## src/rtl/adc128s022_responder_if.sv

```systemverilog
// ADC128S022 SPI bus plus host channel-write port shared between the
// controller/host side (master) and the emulated ADC (slave).
interface adc128s022_responder_if;
  logic        adc_cs_n;
  logic        adc_sck;
  logic        din;
  logic        dout;
  logic        wr_en;
  logic [2:0]  wr_ch;
  logic [11:0] wr_data;

  modport master (
    output adc_cs_n, adc_sck, din, wr_en, wr_ch, wr_data,
    input  dout
  );

  modport slave (
    input  adc_cs_n, adc_sck, din, wr_en, wr_ch, wr_data,
    output dout
  );
endinterface

```

## src/rtl/adc128s022_responder.sv

```systemverilog
// Emulated ADC128S022: oversamples the controller's SPI pins in clk_50 and
// returns host-loaded 12-bit channel values in the real chip's frame format.
module adc128s022_responder #(
  parameter int          SYNC_STAGES = 2,
  parameter logic [11:0] CH_RESET    = 12'd0
) (
  input  logic                  clk_50,
  input  logic                  rst,
  adc128s022_responder_if.slave bus,
  output logic                  frame_done,
  output logic [2:0]            last_ch,
  output logic [3:0]            bit_cnt
);

  typedef enum logic {IDLE, ACTIVE} state_t;

  logic [SYNC_STAGES-1:0] cs_sync_p0, sck_sync_p0, din_sync_p0;
  logic                   cs_d_p1, sck_d_p1;
  logic                   cs_s, sck_s, din_s;
  logic                   sck_rise, sck_fall, cs_fall, cs_rise;

  logic [11:0] ch_reg [8];

  state_t      state, state_n;
  logic [15:0] shift, shift_n;
  logic        dout_r, dout_n;
  logic [3:0]  cnt_n;
  logic [2:0]  cur_ch, cur_n, nxt_ch, nxt_n, last_n;
  logic        fd_n;
  logic        reload, reload_n;

  // Stage p0: pin synchronizers. CS resets low so a pin already low at
  // reset release cannot fake a falling edge; a real high-then-low is needed.
  always_ff @(posedge clk_50) begin
    if (rst) begin
      cs_sync_p0  <= '0;
      sck_sync_p0 <= '0;
    end else begin
      cs_sync_p0  <= {cs_sync_p0[SYNC_STAGES-2:0], bus.adc_cs_n};
      sck_sync_p0 <= {sck_sync_p0[SYNC_STAGES-2:0], bus.adc_sck};
    end
  end

  always_ff @(posedge clk_50) begin
    din_sync_p0 <= {din_sync_p0[SYNC_STAGES-2:0], bus.din};
  end

  assign cs_s  = cs_sync_p0[SYNC_STAGES-1];
  assign sck_s = sck_sync_p0[SYNC_STAGES-1];
  assign din_s = din_sync_p0[SYNC_STAGES-1];

  // Stage p1: delayed copies for one-cycle edge pulses
  always_ff @(posedge clk_50) begin
    if (rst) begin
      cs_d_p1  <= 1'b0;
      sck_d_p1 <= 1'b0;
    end else begin
      cs_d_p1  <= cs_s;
      sck_d_p1 <= sck_s;
    end
  end

  assign sck_rise = sck_s & ~sck_d_p1;
  assign sck_fall = ~sck_s & sck_d_p1;
  assign cs_fall  = ~cs_s & cs_d_p1;
  assign cs_rise  = cs_s & ~cs_d_p1;

  always_ff @(posedge clk_50) begin
    if (rst) begin
      for (int i = 0; i < 8; i++) ch_reg[i] <= CH_RESET;
    end else if (bus.wr_en) begin
      ch_reg[bus.wr_ch] <= bus.wr_data;
    end
  end

  always_comb begin
    state_n  = state;
    shift_n  = shift;
    dout_n   = dout_r;
    cnt_n    = bit_cnt;
    cur_n    = cur_ch;
    nxt_n    = nxt_ch;
    last_n   = last_ch;
    fd_n     = 1'b0;
    reload_n = reload;
    case (state)
      IDLE: begin
        dout_n   = 1'b0;
        cnt_n    = 4'd0;
        reload_n = 1'b0;
        if (cs_fall) begin
          shift_n = {4'b0, ch_reg[cur_ch]};
          dout_n  = shift_n[15];
          state_n = ACTIVE;
        end
      end
      ACTIVE: begin
        // CS release outranks a coincident SCK edge and aborts the frame
        if (cs_rise) begin
          state_n  = IDLE;
          dout_n   = 1'b0;
          cnt_n    = 4'd0;
          reload_n = 1'b0;
        end else begin
          if (sck_rise) begin
            cnt_n = 4'(bit_cnt + 4'd1);
            if (bit_cnt inside {4'd2, 4'd3, 4'd4}) nxt_n = {nxt_ch[1:0], din_s};
            if (bit_cnt == 4'd15) begin
              fd_n     = 1'b1;
              last_n   = cur_ch;
              cur_n    = nxt_ch;
              reload_n = 1'b1;
            end
          end
          if (sck_fall) begin
            if (reload) begin
              shift_n  = {4'b0, ch_reg[cur_ch]};
              reload_n = 1'b0;
            end else begin
              shift_n = {shift[14:0], 1'b0};
            end
            dout_n = shift_n[15];
          end
        end
      end
      default: state_n = IDLE;
    endcase
  end

  // Stage p2: frame state and registered dout
  always_ff @(posedge clk_50) begin
    if (rst) begin
      state      <= IDLE;
      dout_r     <= 1'b0;
      bit_cnt    <= 4'd0;
      cur_ch     <= 3'd0;
      nxt_ch     <= 3'd0;
      last_ch    <= 3'd0;
      frame_done <= 1'b0;
      reload     <= 1'b0;
    end else begin
      state      <= state_n;
      dout_r     <= dout_n;
      bit_cnt    <= cnt_n;
      cur_ch     <= cur_n;
      nxt_ch     <= nxt_n;
      last_ch    <= last_n;
      frame_done <= fd_n;
      reload     <= reload_n;
    end
  end

  always_ff @(posedge clk_50) begin
    shift <= shift_n;
  end

  assign bus.dout = dout_r;

endmodule

```

## src/flat_wrapper.sv

```systemverilog
// flat-port wrapper written by rule: the top's interface ports become plain ports
module adc128s022_responder_flat 
#(
  parameter int          SYNC_STAGES = 2,
  parameter logic [11:0] CH_RESET    = 12'd0
)
  (clk_50, rst, frame_done, last_ch, bit_cnt, bus_adc_cs_n, bus_adc_sck, bus_din, bus_wr_en, bus_wr_ch, bus_wr_data, bus_dout);
  adc128s022_responder_if bus_i ();
  input  logic clk_50;
  input  logic rst;
  output logic frame_done;
  output logic [2:0] last_ch;
  output logic [3:0] bit_cnt;
  input wire logic [$bits(bus_i.adc_cs_n)-1:0] bus_adc_cs_n;
  input wire logic [$bits(bus_i.adc_sck)-1:0] bus_adc_sck;
  input wire logic [$bits(bus_i.din)-1:0] bus_din;
  input wire logic [$bits(bus_i.wr_en)-1:0] bus_wr_en;
  input wire logic [$bits(bus_i.wr_ch)-1:0] bus_wr_ch;
  input wire logic [$bits(bus_i.wr_data)-1:0] bus_wr_data;
  output wire logic [$bits(bus_i.dout)-1:0] bus_dout;
  assign bus_i.adc_cs_n = bus_adc_cs_n;
  assign bus_i.adc_sck = bus_adc_sck;
  assign bus_i.din = bus_din;
  assign bus_i.wr_en = bus_wr_en;
  assign bus_i.wr_ch = bus_wr_ch;
  assign bus_i.wr_data = bus_wr_data;
  assign bus_dout = bus_i.dout;
  adc128s022_responder #(.SYNC_STAGES(SYNC_STAGES), .CH_RESET(CH_RESET)) u_core (.clk_50(clk_50), .rst(rst), .bus(bus_i), .frame_done(frame_done), .last_ch(last_ch), .bit_cnt(bit_cnt));
endmodule
```

## config.mk

```make
export PLATFORM = ihp-sg13g2
export DESIGN_NAME = adc128s022_responder_flat
export DESIGN_NICKNAME = d
export VERILOG_FILES = /design/src/rtl/adc128s022_responder_if.sv /design/src/rtl/adc128s022_responder.sv /design/src/flat_wrapper.sv
export SDC_FILE = /design/constraint.sdc
export NUM_CORES = 1
export LEC_CHECK = 0
export ABC_AREA = 1
export BUFFER_PORTS_ARGS = -buffer_cell sg13g2_buf_2
export CORE_MARGIN = 17
export CORE_UTILIZATION = 23
export CTS_CLUSTER_SIZE = 6
export DETAILED_ROUTE_END_ITERATION = 7
export SYNTH_ARGS = -nofsm -noshare
export SYNTH_HDL_FRONTEND = slang
export SYNTH_SLANG_ARGS = --single-unit
export TNS_END_PERCENT = 30
```

## constraint.sdc

```tcl
create_clock -name clk_50 -period 1.53 [get_ports clk_50]
set_clock_uncertainty 0.2 [all_clocks]
set_input_delay 0.2295 -clock clk_50 [delete_from_list [all_inputs] [get_ports clk_50]]
set_output_delay 0.2295 -clock clk_50 [all_outputs]
set_load 0.005 [all_outputs]
```

==> impl_results.md, run 1 <==
* Status: complete, but fails checks
* Failing checks: max-fanout violations
* Synth Instances at 766
* Fin nets at 1050
* Hold Buf Count CTS at 10
* Final ANT Viol Nets at 0
* CTS tree: done
* Final Cell Area at 15100 um^2
* Most frequent CP cell: buf_1
* H-Tree Depth at 5
* Clock-pin slew of the registers on the worst-case setup and hold paths at 20 ps
* Post-route setup TNS at 0 ps
* Pre-CTS WS at 111 ps
* Critical-path cell list: dlygate4sd3_1 -> buf_2 -> buf_1 -> a21oi_1 -> buf_1 -> nand2_1 -> o21ai_1
* Root Driver: buf_8
* Max-fanout violation count at 1
* Worst r2r path cells at 7
* Core Area at 50600 um^2
* CTS sink cnt at 139
* Die area at 68500 um^2
* Initial antenna violation count at 0
* Clock Latency Late Sink at 380 ps
* I/O pin count at 30
* Final worst slack at 126 ps
* Post-CTS Resized at 0
* IO Port Bufs at 29
* Tcrit/Tclk final at 91.7%
* Hold Worst Slack at 40.8 ps
* Minimum period implied by the final worst setup slack at 1400 ps
* Area Growth Syn to Fin at 26.9%
* DIE HEIGHT at 262 um
* CP endpoint kind: register
* DR vias at 5523
* CP max stage cell: dlygate4sd3_1
* Chip width at 262 um
* Max FFs per register at 96
* Final setup fails at 0
* # Post-CTS Setup Buffers at 0
* Mapped Area at 11900 um^2
* Crit Path Class: input pin to register
* Yosys warns at 1
* Total gr overflow at 0
* Most numerous cell in the Yosys netlist: nand2_1
* Most used DFF post-synth: dfrbpq_1
* Syn avg cell area at 15.6 um^2
* CTS Buffer Depth at 3
* Placer Congestion at 0.457
* Worst slew margin at 88.8%
* Drt first pass iters at 4
* Vias in the first global route at 5731
* Crit start category: input pin
* Most instantiated cells after synthesis: nand2_1 (166), dfrbpq_1 (139), o21ai_1 (119), inv_1 (80), nand3_1 (59)
* Antenna cells at 0
* First-pass GRT wire length at 37.4 mm
* GRT Overall Usage at 4.73%
* Final hold violation count at 0
* Row count at 59
* Pwr Density at 658 nW/um^2
* Synth top area cells: dfrbpq_1 (57%), nand2_1 (10%), o21ai_1 (9.1%), nand3_1 (4.5%), a21oi_1 (3.8%)
* Drt total wl at 23.9 mm
* Max stage delay on crit path at 360 ps
* Synth Register Bits at 139
* RSZ-0062 raised after global routing: false
* Max-cap violations at 0
* Unique masters post-synth at 25
* Placed Area at 13300 um^2
* Synth top area share at 57.1%
* Avg WL per Cell at 23.0 um
* Tapcell count at 0
* Remaining DRCs at 0
* Fmax at 0.712 GHz
* Dpl hpwl at 17.7 mm
* Largest net degree at the start of global routing at 17
* Lkg Pwr at 2290 nW
* Sequential fraction of the synthesis area at 57.1%
* Worst Path Arrival at 1430 ps
* Starting DRT DRC Count at 256
* Max rail drop VDD at 0.0193 V
* Worst path required time at 1560 ps
* Layout cell share with drive strength beyond 1 at 10.8%
* Pin slew with the least headroom to its limit at 281 ps
* Final Max Tran Viols at 0
* Crit Path Max Fanout at 8
* Initial Utilization at 23.6%
* Vias per cell at 5.32
* CTS Buf Count at 49
* Hold Crit Depth at 3
* Leading area contributor after synthesis: dfrbpq_1
* HP Class: input pin to register
## metrics by stage
step	power, W	utilization, %	cells
final	0.00996	29.9	1038
after global routing	0.0103	29.9	1038
after detailed placement	0.00551	26.3	964
after CTS	0.00999	29.8	1034
after floorplan	0.00540	-	904
after global placement	0.00550	26.3	964
## where the power goes
part / internal, W / total (W) / switching [W]
Clock: 0.00312 / 0.00446 / 0.00134
Combinational: 0.000127 / 0.000338 / 0.000212
Sequential: 0.00511 / 0.00516 / 0.0000498
## layer usage
metal	wire, um	up-vias	global-route usage [%]
Metal1	-	2973	-
Metal5	2	-	0
Metal3	11200	90	8.20
Metal4	532	2	0
Metal2	12200	2458	11.0
## worst max-delay path, delay by kind of cell
kind	cells	cell delay, ps
simple gates	1	90
buf+inv	4	880
compound gates	2	240
## final cells by class
class                           count  area (um^2)
Fill cell                        3394        35500
Tie cell                          139         1010
Multi-Input combinational cell    502         4220
Clock inverter                     11         59.9
Clock buffer                       49         1500
Sequential cell                   139         6810
Timing Repair Buffer              114         1060
Inverter                           84          468
## cell usage in the layout, fill, tap and decap left out
cell and count:
o21ai_1 119, nor3_2 2, inv_1 91, dlygate4sd3_1 14, buf_2 48, a221oi_1 1, nand3_1 59, tiehi 139
a22oi_1 1, buf_1 50, buf_8 33, inv_2 3, inv_4 1, and2_1 1, nand2_2 4, nor2_1 39
nor3_1 8, buf_16 16, nand2_1 166, buf_4 2, nand2b_1 33, a21oi_1 50, dfrbpq_1 139, nand2b_2 2
nor2b_1 16, nor2_2 1
## cells by family after synthesis
family	synth area share (%)
other cells	0.0609
compound gates	13.1
simple gates	22.3
flops	57.1
buf+inv	7.42
## path summary, 6_finish.rpt
path	from	to	slack, ps
worst max-delay path	rst	u_core.ch_reg[6][8]	130
worst min-delay path	bus_wr_data[8]	u_core.ch_reg[7][8]	40
worst max register to register	register	u_core.shift[5]	200
worst min register to register	u_core.sck_sync_p0[0]	u_core.sck_sync_p0[1]	60
Note: power is estimated with default switching activity, not from simulation.
==> run 2: changes to the inputs <==
Settings changed: HOLD_SLACK_MARGIN set to 0.12.
==> run 2 against run 1 <==
Effect of this change: the flow still finishes with violations (max-fanout violations); global-route usage up 0.51 points; combinational power rose by 41%; via count rose by 11%; sequential cell count is the same; sequential share of layout area decreased by 5.5 points; cell count rose by 12%; first-iteration DRC count increased by 20%; register-to-register slack lost 100 ps; routed wire length increased by 11%; largest cell class unchanged.
==> impl_results.md, run 2 (synthesis gave the netlist of run 1 again) <==
* RSZ-0062 raised after global routing: false
* Fmax at 0.670 GHz
* Largest net degree at the start of global routing at 17
* Crit Path Class: input pin to register
* Total gr overflow at 0
* Final setup fails at 0
* Vias per cell at 5.23
* Remaining DRCs at 0
* Worst Path Arrival at 1520 ps
* Root Driver: buf_8
* H-Tree Depth at 5
* Core Area at 50600 um^2
* CTS Buffer Depth at 3
* Pin slew with the least headroom to its limit at 295 ps
* Worst r2r path cells at 7
* DIE HEIGHT at 262 um
* # Post-CTS Setup Buffers at 0
* Flop2flop setup slack at 100 ps
* Finished Layout Cells at 1167
* DR vias at 6107
* Max rail drop VDD at 0.0182 V
* Max-fanout violation count at 1
* Initial antenna violation count at 0
* Drt first pass iters at 4
* Crit start category: input pin
* Final Cell Area at 17200 um^2
* Final ANT Viol Nets at 0
* Clock-pin slew of the registers on the worst-case setup and hold paths at 30 ps
* Worst Hold End: u_core.last_ch[0]
* Area Growth Syn to Fin at 44.6%
* IO Port Bufs at 29
* Starting DRT DRC Count at 308
* Most frequent cells in the layout: nand2_1 (165), dlygate4sd3_1 (143), dfrbpq_1 (139), tiehi (139), o21ai_1 (119)
* Initial Utilization at 23.6%
* Hold path startpoint: u_core.last_ch[0]
* Failing checks: max-fanout violations
* Clock Latency Late Sink at 370 ps
* Final hold violation count at 0
* Commonest non-fill, non-tap cell in the layout: nand2_1
* Pwr Density at 586 nW/um^2
* CP endpoint kind: register
* Layout cell share with drive strength beyond 1 at 9.68%
* Final Max Tran Viols at 0
* Row count at 59
* Worst slew margin at 88.2%
* Worst path required time at 1560 ps
* RR Startpoint: u_core.sck_d_p1
* Drt total wl at 26.5 mm
* Hold Worst Slack at 116 ps
* Max FFs per register at 96
* CTS tree: done
* Tapcell count at 0
* I/O pin count at 30
* First-pass GRT wire length at 42.0 mm
* CTS sink cnt at 139
* Minimum period implied by the final worst setup slack at 1490 ps
* CTS Buf Count at 49
* Dpl hpwl at 17.7 mm
* Crit Path Max Fanout at 8
* Placed Area at 13300 um^2
* Vias in the first global route at 6443
* Fillers at 3287
* Hold Crit Depth at 2
* R2R Path End: u_core.bus.dout
* Tcrit/Tclk final at 97.5%
* Lkg Pwr at 2200 nW
* HP Class: register to register
* Placer Congestion at 0.457
* Status: complete, but fails checks
* Post-route setup TNS at 0 ps
* Placed Cells incl. Taps at 964
* Chip width at 262 um
* Antenna cells at 0
* GRT Overall Usage at 5.24%
* Die area at 68500 um^2
* Avg WL per Cell at 22.7 um
* Max-cap violations at 0
* Fin nets at 1179
## run 2: power by group
part,internal (W),total (W),switching [W]
combinational,0.000241,0.000478,0.000236
sequential,0.00511,0.00516,0.0000458
clock,0.00312,0.00446,0.00135
## run 2: how the worst max path moves through the flow
stage	from	to	slack [ps]	depth (start not counted)
floorplan	u_core.cs_sync_p0[1]	u_core.shift[6]	380	8
global placement	rst	u_core.ch_reg[2][2]	130	6
detailed placement	rst	u_core.ch_reg[3][5]	110	8
CTS	rst	u_core.ch_reg[6][3]	30	7
global route	rst	u_core.ch_reg[6][3]	10	7
finish	rst	u_core.ch_reg[6][3]	40	7
## run 2: area by class of cell
class	count	area (um^2)	share of cell area (%)
clock buffer	49	1500	8.72
clock inverter	11	59.9	0.347
inverter	84	468	2.71
multi-input combinational	502	4230	24.5
sequential	139	6810	39.5
tie	139	1010	5.85
timing repair buffer	243	3170	18.4
## run 2: layer usage
metal | track usage (%) | up-vias | wire length [um]
Metal3 | 8.70 | 94 | 12000
Metal5 | 0 | - | 0
Metal4 | 0 | 0 | 531
Metal1 | - | 3244 | -
Metal2 | 12.6 | 2769 | 14000
## run 2: what timing repair did
action,in CTS,in global routing
hold endpoints to repair,131,0
gates resized for setup,0,2
setup endpoints to repair,0,2
hold buffers,143,0
## run 2: per-stage QoR
step | utilization (%) | total power, W | worst slack, ps
2_1_floorplan | - | 0.00540 | 381
3_3_place_gp | 26.3 | 0.00550 | 130
3_5_place_dp | 26.3 | 0.00551 | 111
4_1_cts | 34.0 | 0.0101 | 29.2
5_1_grt | 34.1 | 0.0104 | 14.9
6_report | 34.1 | 0.0101 | 38.0
## run 2: critical path: stages
cell	delay, ps
dlygate4sd3_1	360
buf_2	110
nor3_2	100
buf_4	130
nand2_1	100
dlygate4sd3_1	410
o21ai_1	90
==> run 3: changes to the inputs <==
Clock period 1.53 ns to 1.2 ns, I/O delays scaled along.
==> run 3 against run 2 <==
Effect of this change: the flow finishes with violations (negative hold slack, max-fanout violations, negative setup slack); global-route usage is 0.16 points lower; critical path depth is 1 higher; setup slack worse by 70 ps; critical path type unchanged; critical endpoint is now u_core.ch_reg[7][8]; highest routed layer is now Metal5.
==> impl_results.md, run 3 (synthesis gave the netlist of run 1 again) <==
* Drt first pass iters at 5
* Worst Hold End: u_core.last_ch[2]
* Max FFs per register at 96
* Final worst slack at -32.5 ps
* Chip width at 262 um
* CTS tree: done
* Lkg Pwr at 2180 nW
* R2R Path End: u_core.shift[10]
* Failing checks: negative hold slack, max-fanout violations, negative setup slack
* Crit Path Class: input pin to register
* HP Class: input pin to register
* Avg WL per Cell at 21.5 um
* Remaining DRCs at 0
* Total gr overflow at 0
* Layout cell share with drive strength beyond 1 at 15.5%
* Placed Cells incl. Taps at 988
* First-pass GRT wire length at 40.8 mm
* Final core occ at 35.3%
* Vias per cell at 5.13
* Max-fanout violation count at 1
* Most frequent cells in the layout: nand2_1 (163), tiehi (139), dfrbpq_1 (134), dlygate4sd3_1 (129), o21ai_1 (119)
* CTS sink cnt at 139
* Clock-pin slew of the registers on the worst-case setup and hold paths at 20 ps
* DIE HEIGHT at 262 um
* Placer Congestion at 0.457
* Status: complete, but fails checks
* Worst Path Arrival at 1270 ps
* Final setup fails at 17
* Final Max Tran Viols at 0
* RR Startpoint: u_core.cs_sync_p0[1]
* CP endpoint kind: register
* Worst slew margin at 88.7%
* Worst r2r path cells at 7
* I/O pin count at 30
* Tcrit/Tclk final at 103%
* Max-cap violations at 0
* IO Port Bufs at 29
* Die area at 68500 um^2
* GRT Overall Usage at 5.08%
* Tapcell count at 0
* Antenna cells at 0
* Worst path required time at 1230 ps
* Initial antenna violation count at 0
* Pwr Density at 723 nW/um^2
* Final ANT Viol Nets at 0
* Core Area at 50600 um^2
* Pin slew with the least headroom to its limit at 284 ps
* Drt total wl at 25.7 mm
* Crit Path Max Fanout at 8
* RSZ-0062 raised after global routing: true
* Minimum period implied by the final worst setup slack at 1230 ps
* Clock Latency Late Sink at 370 ps
* Max rail drop VDD at 0.00648 V
* Hold Worst Slack at -121 ps
* Root Driver: buf_8
* Crit start category: input pin
* Total power at 0.0129 W
* Largest net degree at the start of global routing at 17
* CTS Buffer Depth at 3
* Dpl hpwl at 17.4 mm
* Finished Layout Cells at 1195
* Area Growth Syn to Fin at 49.8%
* CTS Buf Count at 49
* Hold Crit Depth at 3
* Flop2flop setup slack at -30 ps
* Hold path startpoint: rst
* Final hold violation count at 1
* Fin nets at 1207
* H-Tree Depth at 5
* Initial Utilization at 23.6%
* Fmax at 0.811 GHz
* Commonest non-fill, non-tap cell in the layout: nand2_1
* Starting DRT DRC Count at 402
* DR vias at 6125
* Vias in the first global route at 6447
* Row count at 59
-- run 3: how the worst max path moves through the flow --
stage,start,end,depth (start not counted)
finish,rst,u_core.ch_reg[7][8],8
global route,u_core.cs_sync_p0[1],u_core.shift[11],8
CTS,register,u_core.shift[7],7
detailed placement,u_core.bit_cnt[1],register,6
global placement,u_core.bit_cnt[1],register,6
floorplan,u_core.cs_sync_p0[1],u_core.shift[6],8
-- run 3: stage by stage --
step / setup slack [ps] / cell area [um^2] / setup TNS, ps
2_1_floorplan: 51.0 / 12900 / 0
3_3_place_gp: -181 / 13800 / -3180
3_5_place_dp: -184 / 13800 / -4650
4_1_cts: -21.7 / 17700 / -143
5_1_grt: -128 / 17900 / -2450
6_report: -32.5 / 17900 / -264
-- run 3: critical path, stage by stage --
cell and delay, ps:
buf_2 70, buf_1 100, buf_4 100, dlygate4sd3_1 450
nor2_2 130, buf_8 120, nand2_1 70, o21ai_1 50
-- run 3: layout make-up --
class	count	area, um^2
timing repair buffer	271	3620
sequential	139	6820
tie	139	1010
inverter	84	503
clock buffer	49	1500
multi-input combinational	502	4350
fill	3226	32800
clock inverter	11	59.9
-- run 3: repair_timing --
item	4_1_cts	5_1_grt
endpoints found under the setup margin	14	34
gates cloned	0	0
endpoints found under the hold margin	133	10
pin swaps	11	20
setup buffers	12	7
hold buffers	129	1
resized for setup	22	39
-- run 3: power breakdown --
group	internal, W	total, W	switching (W)
combinational	0.000357	0.000668	0.000312
clock	0.00397	0.00567	0.00169
sequential	0.00652	0.00658	0.0000573
total	0.0108	0.0129	0.00206
-- run 3: routing by layer --
layer / vias to the layer above / routed length (um) / part of all wire [%] / global-route usage, %
Metal5: - / 26 / 0.10 / 0
Metal4: 4 / 625 / 2.4 / 0.00628
Metal3: 104 / 11100 / 43 / 8.20
Metal2: 2713 / 13900 / 54 / 12.5
Metal1: 3304 / - / - / -
